===== config.mk =====
export PLATFORM = ihp-sg13g2
export DESIGN_NAME = prio_scan_encoder
export DESIGN_NICKNAME = d
export VERILOG_FILES = /design/src/rtl/prio_scan_encoder_pkg.sv /design/src/rtl/prio_enc_comb.sv /design/src/rtl/prio_scan_encoder.sv
export SDC_FILE = /design/constraint.sdc
export NUM_CORES = 1
export LEC_CHECK = 0
export ABC_CLOCK_PERIOD_IN_PS = 6300
export BUFFER_PORTS_ARGS = -buffer_cell sg13g2_buf_2
export CAP_MARGIN = 10
export CORE_MARGIN = 20
export CORE_UTILIZATION = 62
export DETAILED_ROUTE_END_ITERATION = 10
export GPL_TIMING_DRIVEN = 0
export MAX_ROUTING_LAYER = Metal4
export PLACE_DENSITY = 0.87
export SLEW_MARGIN = 40
export SYNTH_ARGS = -nofsm -noshare
export SYNTH_HDL_FRONTEND = slang
export SYNTH_SLANG_ARGS = --single-unit

===== constraint.sdc =====
create_clock -name clk -period 6.3 [get_ports clk]
set_clock_uncertainty 0.2 [all_clocks]
set_input_delay 1.89 -clock clk [delete_from_list [all_inputs] [get_ports clk]]
set_output_delay 1.89 -clock clk [all_outputs]
set_load 0.02 [all_outputs]

===== src/rtl/prio_scan_encoder_pkg.sv =====
// Shared definitions for the priority scan encoder family: the scan FSM
// state type, the priority-direction encodings and a width helper.
package prio_pkg;

    // Scan controller states: waiting for a start pulse, or draining a mask.
    typedef enum logic {
        IDLE = 1'b0,
        SCAN = 1'b1
    } scan_state_t;

    // Priority direction encodings for the MSB_FIRST parameter.
    localparam bit PRIO_MSB_FIRST = 1'b1;
    localparam bit PRIO_LSB_FIRST = 1'b0;

    // Ceiling log2, used to size index ports from the request width.
    function automatic int clog2(input int value);
        int result;
        result = 0;
        for (int w = value - 1; w > 0; w = w >> 1) begin
            result = result + 1;
        end
        return result;
    endfunction

endpackage


===== src/rtl/prio_enc_comb.sv =====
// Purely combinational N-input priority encoder. Returns the index of the
// highest-priority set bit and a flag saying whether any bit was set.
// Shared with the standalone combinational encoder, so it has no clock.
module prio_enc_comb
    import prio_pkg::*;
#(
    parameter int N = 16,
    parameter bit MSB_FIRST = PRIO_MSB_FIRST,
    localparam int IDXW = clog2(N)
) (
    input  logic [N-1:0]    vec,
    output logic [IDXW-1:0] idx,
    output logic            any
);

    // Walk the vector towards the priority end so the last hit wins.
    always_comb begin
        idx = '0;
        any = |vec;
        if (MSB_FIRST == PRIO_MSB_FIRST) begin
            for (int i = 0; i < N; i++) begin
                if (vec[i]) begin
                    idx = IDXW'(i);
                end
            end
        end else begin
            for (int i = N - 1; i >= 0; i--) begin
                if (vec[i]) begin
                    idx = IDXW'(i);
                end
            end
        end
    end

endmodule


===== src/rtl/prio_scan_encoder.sv =====
// Sequential priority scanner. A start pulse captures the request vector;
// every set bit is then presented, one per valid/ready handshake, in
// priority order. All outputs come from registered state only, so neither
// req nor out_ready reaches an output combinationally.
module prio_scan_encoder
    import prio_pkg::*;
#(
    parameter int N = 16,
    parameter bit MSB_FIRST = PRIO_MSB_FIRST,
    localparam int IDXW = clog2(N)
) (
    input  logic            clk,
    input  logic            rst_n,
    input  logic            start,
    input  logic [N-1:0]    req,
    output logic            out_valid,
    input  logic            out_ready,
    output logic [IDXW-1:0] out_idx,
    output logic            out_last,
    output logic [IDXW:0]   pending,
    output logic            busy,
    output logic            none,
    output logic            done
);

    localparam logic [IDXW:0] PENDING_ONE = (IDXW+1)'(1);
    localparam logic [N-1:0]  BIT_ZERO    = {{(N-1){1'b0}}, 1'b1};

    scan_state_t     state_q;
    scan_state_t     state_d;
    logic [N-1:0]    mask_q;
    logic [IDXW:0]   pending_q;
    logic            none_q;
    logic            done_q;
    logic [IDXW-1:0] enc_idx;
    logic            enc_any;
    logic            in_scan;
    logic            final_pending;
    logic            handshake;
    logic            start_load;
    logic            start_empty;
    logic [N-1:0]    select_mask;

    // Number of set bits in a request vector; IDXW+1 bits always hold N.
    function automatic logic [IDXW:0] popcount(input logic [N-1:0] v);
        logic [IDXW:0] count;
        count = '0;
        for (int i = 0; i < N; i++) begin
            count = count + {{IDXW{1'b0}}, v[i]};
        end
        return count;
    endfunction

    // Priority pick over the bits still outstanding in the captured mask.
    prio_enc_comb #(
        .N         (N),
        .MSB_FIRST (MSB_FIRST)
    ) u_enc (
        .vec (mask_q),
        .idx (enc_idx),
        .any (enc_any)
    );

    // Decode the events that move the controller and the datapath.
    always_comb begin
        in_scan       = (state_q == SCAN);
        final_pending = (pending_q == PENDING_ONE);
        handshake     = in_scan && out_ready;
        start_load    = (state_q == IDLE) && start && (req != '0);
        start_empty   = (state_q == IDLE) && start && (req == '0);
        select_mask   = BIT_ZERO << enc_idx;
    end

    // State register; reset drops any scan in progress without a done pulse.
    always_ff @(posedge clk or negedge rst_n) begin
        if (!rst_n) begin
            state_q <= IDLE;
        end else begin
            state_q <= state_d;
        end
    end

    // Next state: enter SCAN on a non-empty capture, leave after the last handshake.
    always_comb begin
        state_d = state_q;
        case (state_q)
            IDLE: begin
                if (start_load) begin
                    state_d = SCAN;
                end
            end
            SCAN: begin
                if (handshake && final_pending) begin
                    state_d = IDLE;
                end
            end
            default: begin
                state_d = IDLE;
            end
        endcase
    end

    // Mask, pending count and the one-cycle status pulses.
    always_ff @(posedge clk or negedge rst_n) begin
        if (!rst_n) begin
            mask_q    <= '0;
            pending_q <= '0;
            none_q    <= 1'b0;
            done_q    <= 1'b0;
        end else begin
            none_q <= start_empty;
            done_q <= handshake && final_pending;
            if (start_load) begin
                mask_q    <= req;
                pending_q <= popcount(req);
            end else if (handshake) begin
                mask_q    <= mask_q & ~select_mask;
                pending_q <= pending_q - PENDING_ONE;
            end
        end
    end

    // Output decode; the index is forced to zero whenever nothing is presented.
    always_comb begin
        busy      = in_scan;
        out_valid = in_scan;
        out_idx   = (in_scan && enc_any) ? enc_idx : '0;
        out_last  = in_scan && final_pending;
        pending   = pending_q;
        none      = none_q;
        done      = done_q;
    end

endmodule


===== ihp-sg13g2_excerpts/config.mk =====
# Excerpt of ihp-sg13g2/config.mk
# The design's config.mk overrides what is set with ?=.
export DONT_USE_CELLS += \
sg13g2_lgcp_1 \
sg13g2_sighold \
sg13g2_slgcp_1 \
sg13g2_dfrbp_2
export CORE_MARGIN ?= 17.5
export PLACE_DENSITY ?= 0.65
export MIN_ROUTING_LAYER    ?= Metal2
export MAX_ROUTING_LAYER    ?= Metal5

===== ihp-sg13g2_excerpts/tech.lef =====
# Excerpt of ihp-sg13g2/lef/sg13g2_tech.lef
LAYER Metal2
  TYPE ROUTING ;
  DIRECTION VERTICAL ;
  PITCH 0.48 ;
  WIDTH 0.20 ;
END Metal2
LAYER Metal3
  TYPE ROUTING ;
  DIRECTION HORIZONTAL ;
  PITCH 0.42 ;
  WIDTH 0.20 ;
END Metal3
LAYER Metal4
  TYPE ROUTING ;
  DIRECTION VERTICAL ;
  PITCH 0.48 ;
  WIDTH 0.20 ;
END Metal4
LAYER Metal5
  TYPE ROUTING ;
  DIRECTION HORIZONTAL ;
  PITCH 0.42 ;
  WIDTH 0.20 ;
END Metal5
# Excerpt of ihp-sg13g2/lef/sg13g2_stdcell.lef
SITE CoreSite
  CLASS CORE ;
  SIZE 0.48 BY 3.78 ;
END CoreSite

===== ihp-sg13g2_excerpts/setRC.tcl =====
# Excerpt of ihp-sg13g2/setRC.tcl
# Resistance in kohm and capacitance in pF, per um of wire. Final timing uses extracted values instead.
set_layer_rc -layer Metal2 -resistance 2.53519E-03 -capacitance 1.69121E-04
set_layer_rc -layer Metal3 -resistance 1.54329E-03 -capacitance 1.82832E-04
set_layer_rc -layer Metal4 -resistance 6.31424E-04 -capacitance 1.66454E-04
set_layer_rc -layer Metal5 -resistance 6.84051E-04 -capacitance 8.57431E-05
set_wire_rc -signal -resistance 2.07259E-03 -capacitance 1.73072E-04
set_wire_rc -clock -resistance 2.48603E-03 -capacitance 1.44812E-04

===== ihp-sg13g2_excerpts/cells.lib =====
/* An excerpt, not the whole library; the values are those that the flow read. It holds, for a
   selection of cell families, the type with the most instances after synthesis. Some cells of the
   worst setup path after synthesis are included. Some of that path's arcs have their delay table,
   in full. The other tables are samples, cut to their first index points. Everything else is left
   out. */
/* ihp-sg13g2/lib/sg13g2_stdcell_typ_1p20V_25C.lib */
library (sg13g2_stdcell_typ_1p20V_25C) {
  delay_model : table_lookup;
  capacitive_load_unit (1,pf);
  leakage_power_unit : "1pW";
  time_unit : "1ns";
  voltage_unit : "1V";
  input_threshold_pct_fall : 50;
  input_threshold_pct_rise : 50;
  nom_temperature : 25;
  nom_voltage : 1.2;
  output_threshold_pct_fall : 50;
  output_threshold_pct_rise : 50;
  slew_lower_threshold_pct_fall : 20;
  slew_lower_threshold_pct_rise : 20;
  slew_upper_threshold_pct_fall : 80;
  slew_upper_threshold_pct_rise : 80;
  operating_conditions (sg13g2_stdcell_typ_1p20V_25C) {
    process : 1;
    temperature : 25;
    voltage : 1.2;
  }
  lu_table_template (TIMING_DELAY_7x7ds1) {
    variable_1 : input_net_transition;
    variable_2 : total_output_net_capacitance;
  }
  power_lut_template (passive_POWER_7x1ds1) {
    variable_1 : input_transition_time;
  }
  cell (sg13g2_dfrbpq_1) {
    area : 48.9888;
    cell_leakage_power : 510.516;
    pin (Q) {
      direction : "output";
      function : "IQ";
      max_capacitance : 0.3;
    }
    pin (CLK) {
      direction : "input";
      capacitance : 0.00276968;
      rise_capacitance : 0.00296935;
      fall_capacitance : 0.00253673;
      internal_power () {
        rise_power (passive_POWER_7x1ds1) {
          index_1 ("0.0186, 0.0966, 0.174");
          values ( \
            "0.0110468, 0.0106605, 0.0106869" \
          );
        }
      }
    }
    pin (D) {
      direction : "input";
      capacitance : 0.00141962;
      rise_capacitance : 0.00140953;
      fall_capacitance : 0.00142972;
    }
    pin (RESET_B) {
      direction : "input";
      capacitance : 0.00508666;
      rise_capacitance : 0.00509659;
      fall_capacitance : 0.00507838;
    }
    ff (IQ,IQN) {
      clear : "RESET_B'";
      clocked_on : "CLK";
      next_state : "D";
    }
  }
  cell (sg13g2_nand2_1) {
    area : 7.2576;
    cell_leakage_power : 81.2456;
    pin (Y) {
      direction : "output";
      function : "!(A*B)";
      max_capacitance : 0.3;
    }
    pin (A) {
      direction : "input";
      capacitance : 0.00288593;
      rise_capacitance : 0.00292764;
      fall_capacitance : 0.00284422;
    }
    pin (B) {
      direction : "input";
      capacitance : 0.00297812;
      rise_capacitance : 0.00309603;
      fall_capacitance : 0.0028602;
    }
  }
  cell (sg13g2_nor2_1) {
    area : 7.2576;
    cell_leakage_power : 82.9235;
    pin (Y) {
      direction : "output";
      function : "!(A+B)";
      max_capacitance : 0.3;
    }
    pin (A) {
      direction : "input";
      capacitance : 0.00304068;
      rise_capacitance : 0.00301218;
      fall_capacitance : 0.00306918;
    }
    pin (B) {
      direction : "input";
      capacitance : 0.00291906;
      rise_capacitance : 0.00299277;
      fall_capacitance : 0.00284534;
    }
  }
  cell (sg13g2_o21ai_1) {
    area : 9.072;
    cell_leakage_power : 126.64;
    pin (Y) {
      direction : "output";
      function : "!((A1+A2)*B1)";
      max_capacitance : 0.3;
      timing () {
        related_pin : "A1";
        timing_sense : negative_unate;
        timing_type : combinational;
        cell_fall (TIMING_DELAY_7x7ds1) {
          index_1 ("0.0186, 0.0966, 0.174, 0.3294, 0.6408, 1.263, 2.5074");
          index_2 ("0.001, 0.0234, 0.039, 0.0648, 0.108, 0.18, 0.3");
          values ( \
            "0.0463427, 0.141384, 0.206096, 0.312835, 0.491527, 0.788969, 1.28459", \
            "0.0732122, 0.176555, 0.241735, 0.348663, 0.527427, 0.824863, 1.32033", \
            "0.089886, 0.206298, 0.274053, 0.382101, 0.560917, 0.858647, 1.35448", \
            "0.11147, 0.254549, 0.329951, 0.444608, 0.626838, 0.925009, 1.42063", \
            "0.137592, 0.328458, 0.419869, 0.550991, 0.749079, 1.05726, 1.55546", \
            "0.166737, 0.433131, 0.552685, 0.716619, 0.949946, 1.29328, 1.81636", \
            "0.199399, 0.565233, 0.732938, 0.954609, 1.25187, 1.66783, 2.264" \
          );
        }
      }
    }
    pin (A1) {
      direction : "input";
      capacitance : 0.00337155;
      rise_capacitance : 0.00346418;
      fall_capacitance : 0.00327892;
    }
    pin (A2) {
      direction : "input";
      capacitance : 0.0033406;
      rise_capacitance : 0.00352754;
      fall_capacitance : 0.00315366;
    }
    pin (B1) {
      direction : "input";
      capacitance : 0.00320963;
      rise_capacitance : 0.00329962;
      fall_capacitance : 0.00311964;
    }
  }
  cell (sg13g2_xnor2_1) {
    area : 14.5152;
    pin (Y) {
      direction : "output";
      function : "!(A^B)";
      max_capacitance : 0.3;
      timing () {
        related_pin : "B";
        timing_sense : non_unate;
        timing_type : combinational;
        cell_rise (TIMING_DELAY_7x7ds1) {
          index_1 ("0.0186, 0.0966, 0.174, 0.3294, 0.6408, 1.263, 2.5074");
          index_2 ("0.001, 0.0234, 0.039, 0.0648, 0.108, 0.18, 0.3");
          values ( \
            "0.04714, 0.18021, 0.270233, 0.418857, 0.667403, 1.08137, 1.77114", \
            "0.0754391, 0.216223, 0.306536, 0.455278, 0.70431, 1.11826, 1.80917", \
            "0.0931871, 0.250497, 0.341779, 0.490536, 0.739384, 1.15429, 1.84316", \
            "0.117208, 0.310498, 0.410206, 0.56315, 0.812356, 1.22616, 1.91621", \
            "0.149833, 0.402467, 0.524303, 0.697577, 0.959387, 1.37655, 2.06584", \
            "0.191337, 0.52849, 0.685582, 0.903255, 1.20989, 1.66133, 2.36013", \
            "0.243792, 0.692733, 0.905899, 1.19166, 1.58563, 2.13011, 2.91259" \
          );
        }
      }
    }
    pin (A) {
      direction : "input";
      capacitance : 0.00562179;
      rise_capacitance : 0.00565498;
      fall_capacitance : 0.0055886;
    }
    pin (B) {
      direction : "input";
      capacitance : 0.00508831;
      rise_capacitance : 0.00510961;
      fall_capacitance : 0.00506701;
    }
  }
}

The excerpt's cells in the synthesized netlist
Instances and area: o21ai_1 (number 32, total area 290.3 um^2); nand2_1 (number 28, total area 203.2 um^2); dfrbpq_1 (number 24, total area 1175.7 um^2); nor2_1 (number 24, total area 174.2 um^2); xnor2_1 (number 19, total area 275.8 um^2); other types (26) (number 121, total area 1219.2 um^2); all cells (number 248, total area 3338.5 um^2).

Slew, load and delay along the worst setup path after synthesis
Ideal clock, no wire load.

Kind: input to register. Input arrival: 1.8900 ns.

Arc by arc: buf_2 (pins A -> X, edges rise -> rise, input slew 0.0000 ns, fanout 10, load 0.0310 pF, cell delay 0.0929 ns, arrival at the output 1.9829 ns); xor2_1 (pins A -> X, edges rise -> rise, input slew 0.0730 ns, fanout 1, load 0.0051 pF, cell delay 0.1220 ns, arrival at the output 2.1049 ns); xnor2_1 (pins B -> Y, edges rise -> rise, input slew 0.0736 ns, fanout 5, load 0.0164 pF, cell delay 0.1622 ns, arrival at the output 2.2671 ns); nand2b_1 (pins A_N -> Y, edges rise -> rise, input slew 0.1669 ns, fanout 1, load 0.0029 pF, cell delay 0.1103 ns, arrival at the output 2.3774 ns); mux2_1 (pins A1 -> X, edges rise -> rise, input slew 0.0303 ns, fanout 1, load 0.0031 pF, cell delay 0.0859 ns, arrival at the output 2.4633 ns); nand4_1 (pins D -> Y, edges rise -> fall, input slew 0.0327 ns, fanout 3, load 0.0106 pF, cell delay 0.1641 ns, arrival at the output 2.6274 ns); xnor2_1 (pins A -> Y, edges fall -> rise, input slew 0.1528 ns, fanout 1, load 0.0052 pF, cell delay 0.1215 ns, arrival at the output 2.7489 ns); xor2_1 (pins B -> X, edges rise -> rise, input slew 0.0855 ns, fanout 2, load 0.0091 pF, cell delay 0.1490 ns, arrival at the output 2.8979 ns); o21ai_1 (pins A1 -> Y, edges rise -> fall, input slew 0.1080 ns, fanout 4, load 0.0134 pF, cell delay 0.1341 ns, arrival at the output 3.0320 ns); or4_2 (pins B -> X, edges fall -> fall, input slew 0.1031 ns, fanout 1, load 0.0024 pF, cell delay 0.2582 ns, arrival at the output 3.2902 ns); and4_1 (pins A -> X, edges fall -> fall, input slew 0.0510 ns, fanout 1, load 0.0014 pF, cell delay 0.0795 ns, arrival at the output 3.3697 ns).

Arrival time: 3.3697 ns. Data required time: 5.9820 ns. Slack: 2.6123 ns.

==> out/qor.txt <==
Clock tree from TritonCTS: done
Startpoint of the most critical setup path: req[0]
Smallest setup slack after layout: 2.48 ns
Cell type with the highest aggregate area in the netlist: sg13g2_dfrbpq_1
Mux cell area share after synthesis: 0.0217
Vias per std cell: 6.09
Finish-stage setup viols: 0
Required time reported for the critical path endpoint: 6.17 ns
Detailed Routing Iterations Pass 1: 4
Peak supply drop: 1.77 mV
End of the worst register-to-register path: mask_q[2]
Synth Register Bits: 24
Global route overflow: 0
Maximum clock insertion buffer count: 2
Setup repair after global routing missed its margin: no
Count of final hold-check violations: 0
Dominant synthesized flop cell: sg13g2_dfrbpq_1
Die H: 113 um
Area fraction in compound gates after synthesis: 0.161
Metal3 usage in global routing: 0.113
Shortest clock period the worst path allows after layout: 3.82 ns
Synth warnings: 1
Critical Path AT: 3.68 ns
XOR/XNOR Fraction of Synth Area: 0.104
Syn Nets: 268
Worst-path fanout max: 8
DPL Wire Length: 5650 um
Netlist Area Pre-Place: 3340 sq um
Pwr per Cell Area: 197 nW/um^2
Share of cells above drive strength 1: 0.149
Worst slack, placed: 2.29 ns
Clock tree root driver cell: sg13g2_buf_4
Std cell rows: 18
WL/cell: 23.0 um
First-pass GRT wire length: 11100 um
Result of the run: finished, final reports clean
Placed Instance Area: 3710 sq um
Number of routed nets with antenna violations: 0
Maximum number of pins on one net before global-route repair: 9
Startpoint class of the critical path: input pin
FF-to-FF setup slack: 4.52 ns
Max-fanout violation count: 0
Portion of synthesized cell area occupied by the leading cell type: 0.352
Sum of negative setup slack: 0 ns
Ports: 34
Total Nets Final: 318
Via count of the first global-routing pass: 1828
Mean post-synth cell area: 13.5 sq um
Well tap count: 0
Overall global routing resource usage: 0.109
Most area-consuming cells after synthesis: sg13g2_dfrbpq_1 35%, sg13g2_o21ai_1 8.7%, sg13g2_xnor2_1 8.3%
Classification of the worst-slack hold path: flop to flop
Count of vias placed by the detailed router: 1802
Gate Count Post-Synth: 248
Max Cap Viol: 0
Latest clock arrival within the worst-skew pair: 0.20 ns
Number of cells on the worst reg-to-reg path: 9
Setup Fix Bufs, Post-CTS: 0
Number of input and output port buffers inserted: 30
Max Freq: 0.262 GHz
Clk sinks: 24
Inserted Clock Buffers: 5
Critical path type: input pin to flop
Simple-gate area share of the yosys netlist: 0.310
Transition time at the pin with the least slew margin: 0.321 ns
Number of antenna violations at the first check in global routing: 0
Clk slew on worst S/H paths: 0.05 ns
Max_slew headroom: 0.872
Initial core utilization: 0.673
Capture point of the critical path: mask_q[8]
Global-route track usage on Metal4: 0
R2R Path Start: busy
Final cycle utilization of the critical path: 0.606
Total of hold buffers inserted after clock tree synthesis: 0
Syn-to-layout area delta: 13.2%
Number of diodes: 0
Post-Layout Inst Area: 3780 sq um
Core Footprint: 4960 sq um
Post-Route WL: 6820 um
Most crowded layer after global routing: Metal2
Commonest cells after routing, fill and taps aside: 32 x sg13g2_o21ai_1, 32 x sg13g2_buf_2, 28 x sg13g2_nand2_1
Fraction of the yosys area taken by sequential cells: 0.352
DRC marker count from the first detailed-route iteration: 171
Final GP Congestion: 0.595
DRC: 0
Final-report max-slew violation count: 0
Metal2 Track Usage GR: 0.211
Count of cell types in the netlist: 31
Kind of end point of the critical path: flop
Number of gates resized after cts: 0
Count of H-tree levels built during CTS: 2
Die span in x: 113 um
Largest family of logic cells by synthesized area: simple AND/OR/NAND/NOR gates
Die Outline Area: 12900 sq um
Leakage power summed over all cells: 93.9 nW
==> worst max-delay path, cell delays in order <==
cell and delay, ns:
sg13g2_buf_2 0.07, sg13g2_buf_1 0.09, sg13g2_buf_1 0.15, sg13g2_or4_1 0.23, sg13g2_nor4_1 0.12, sg13g2_nand4_1 0.26
sg13g2_nand2_2 0.11, sg13g2_buf_1 0.23, sg13g2_buf_1 0.15, sg13g2_buf_1 0.20, sg13g2_nand3_1 0.14, sg13g2_o21ai_1 0.05
==> synthesized netlist by cell type, types with 2 or more instances <==
cell and number:
sg13g2_o21ai_1 32, sg13g2_nand2_1 28, sg13g2_dfrbpq_1 24, sg13g2_nor2_1 24
sg13g2_xnor2_1 19, sg13g2_a21oi_1 16, sg13g2_inv_1 14, sg13g2_and2_1 11
sg13g2_nand3_1 8, sg13g2_nand4_1 7, sg13g2_nor3_1 6, sg13g2_or2_1 6
sg13g2_a21o_1 5, sg13g2_buf_1 5, sg13g2_nand2b_1 5, sg13g2_nor2b_1 5
sg13g2_nor4_1 5, sg13g2_xor2_1 5, sg13g2_mux2_1 4, sg13g2_nand3b_1 3
sg13g2_or2_2 3, sg13g2_a221oi_1 2, sg13g2_and4_1 2, sg13g2_buf_2 2
==> sequential cells by signal (all words and copies together), names as in the netlist <==
| signal | count |
|---|---|
| done | 1 |
| pending | 5 |
| mask_q | 16 |
| none | 1 |
| busy | 1 |
==> routing by layer <==
| metal | wire length [um] | vias up |
|---|---|---|
| Metal5 | 0 | - |
| Metal4 | 306 | 0 |
| Metal3 | 2840 | 48 |
| Metal2 | 3670 | 792 |
| Metal1 | - | 962 |
==> logic make-up after synthesis <==
family,Yosys count
AOI/OAI and AO/OA,56
xor gates and xnor gates,24
buffers and inverters,23
DFF,24
muxes,4
and+or+nand+nor,117
==> through the flow <==
step	total power [mW]	instances	utilization	hold WS (ns)
after CTS	0.745	296	0.761	0.120
after global routing	0.792	296	0.761	0.145
final	0.746	296	0.761	0.126
after detailed placement	0.684	291	0.746	0.107
after floorplan	0.577	248	-	0.0756
after global placement	0.670	278	0.727	0.0963
==> layout make-up <==
type / count / area [sq um]
multi-input combinational: 201 / 1990
buffer: 9 / 92.5
sequential: 24 / 1180
inverter: 14 / 76.2
clock buffer: 5 / 72.6
fill: 238 / 1190
timing repair buffer: 43 / 367
==> report_power, final <==
part	internal (mW)	switching [mW]
combinational	0.149	0.204
sequential	0.296	0.0354
clock	0.0293	0.0318
total	0.474	0.272
==> how the worst min path moves through the flow <==
stage / end / slack (ns) / from / cells past startpoint
2_1_floorplan: mask_q[8] / 0.08 / mask_q[8] / 2
3_3_place_gp: mask_q[11] / 0.1 / mask_q[11] / 2
3_5_place_dp: mask_q[5] / 0.11 / mask_q[5] / 2
4_1_cts: mask_q[5] / 0.12 / mask_q[5] / 2
5_1_grt: mask_q[8] / 0.14 / mask_q[8] / 2
6_report: mask_q[5] / 0.13 / mask_q[5] / 2
Note: power is estimated with default switching activity, not from simulation.
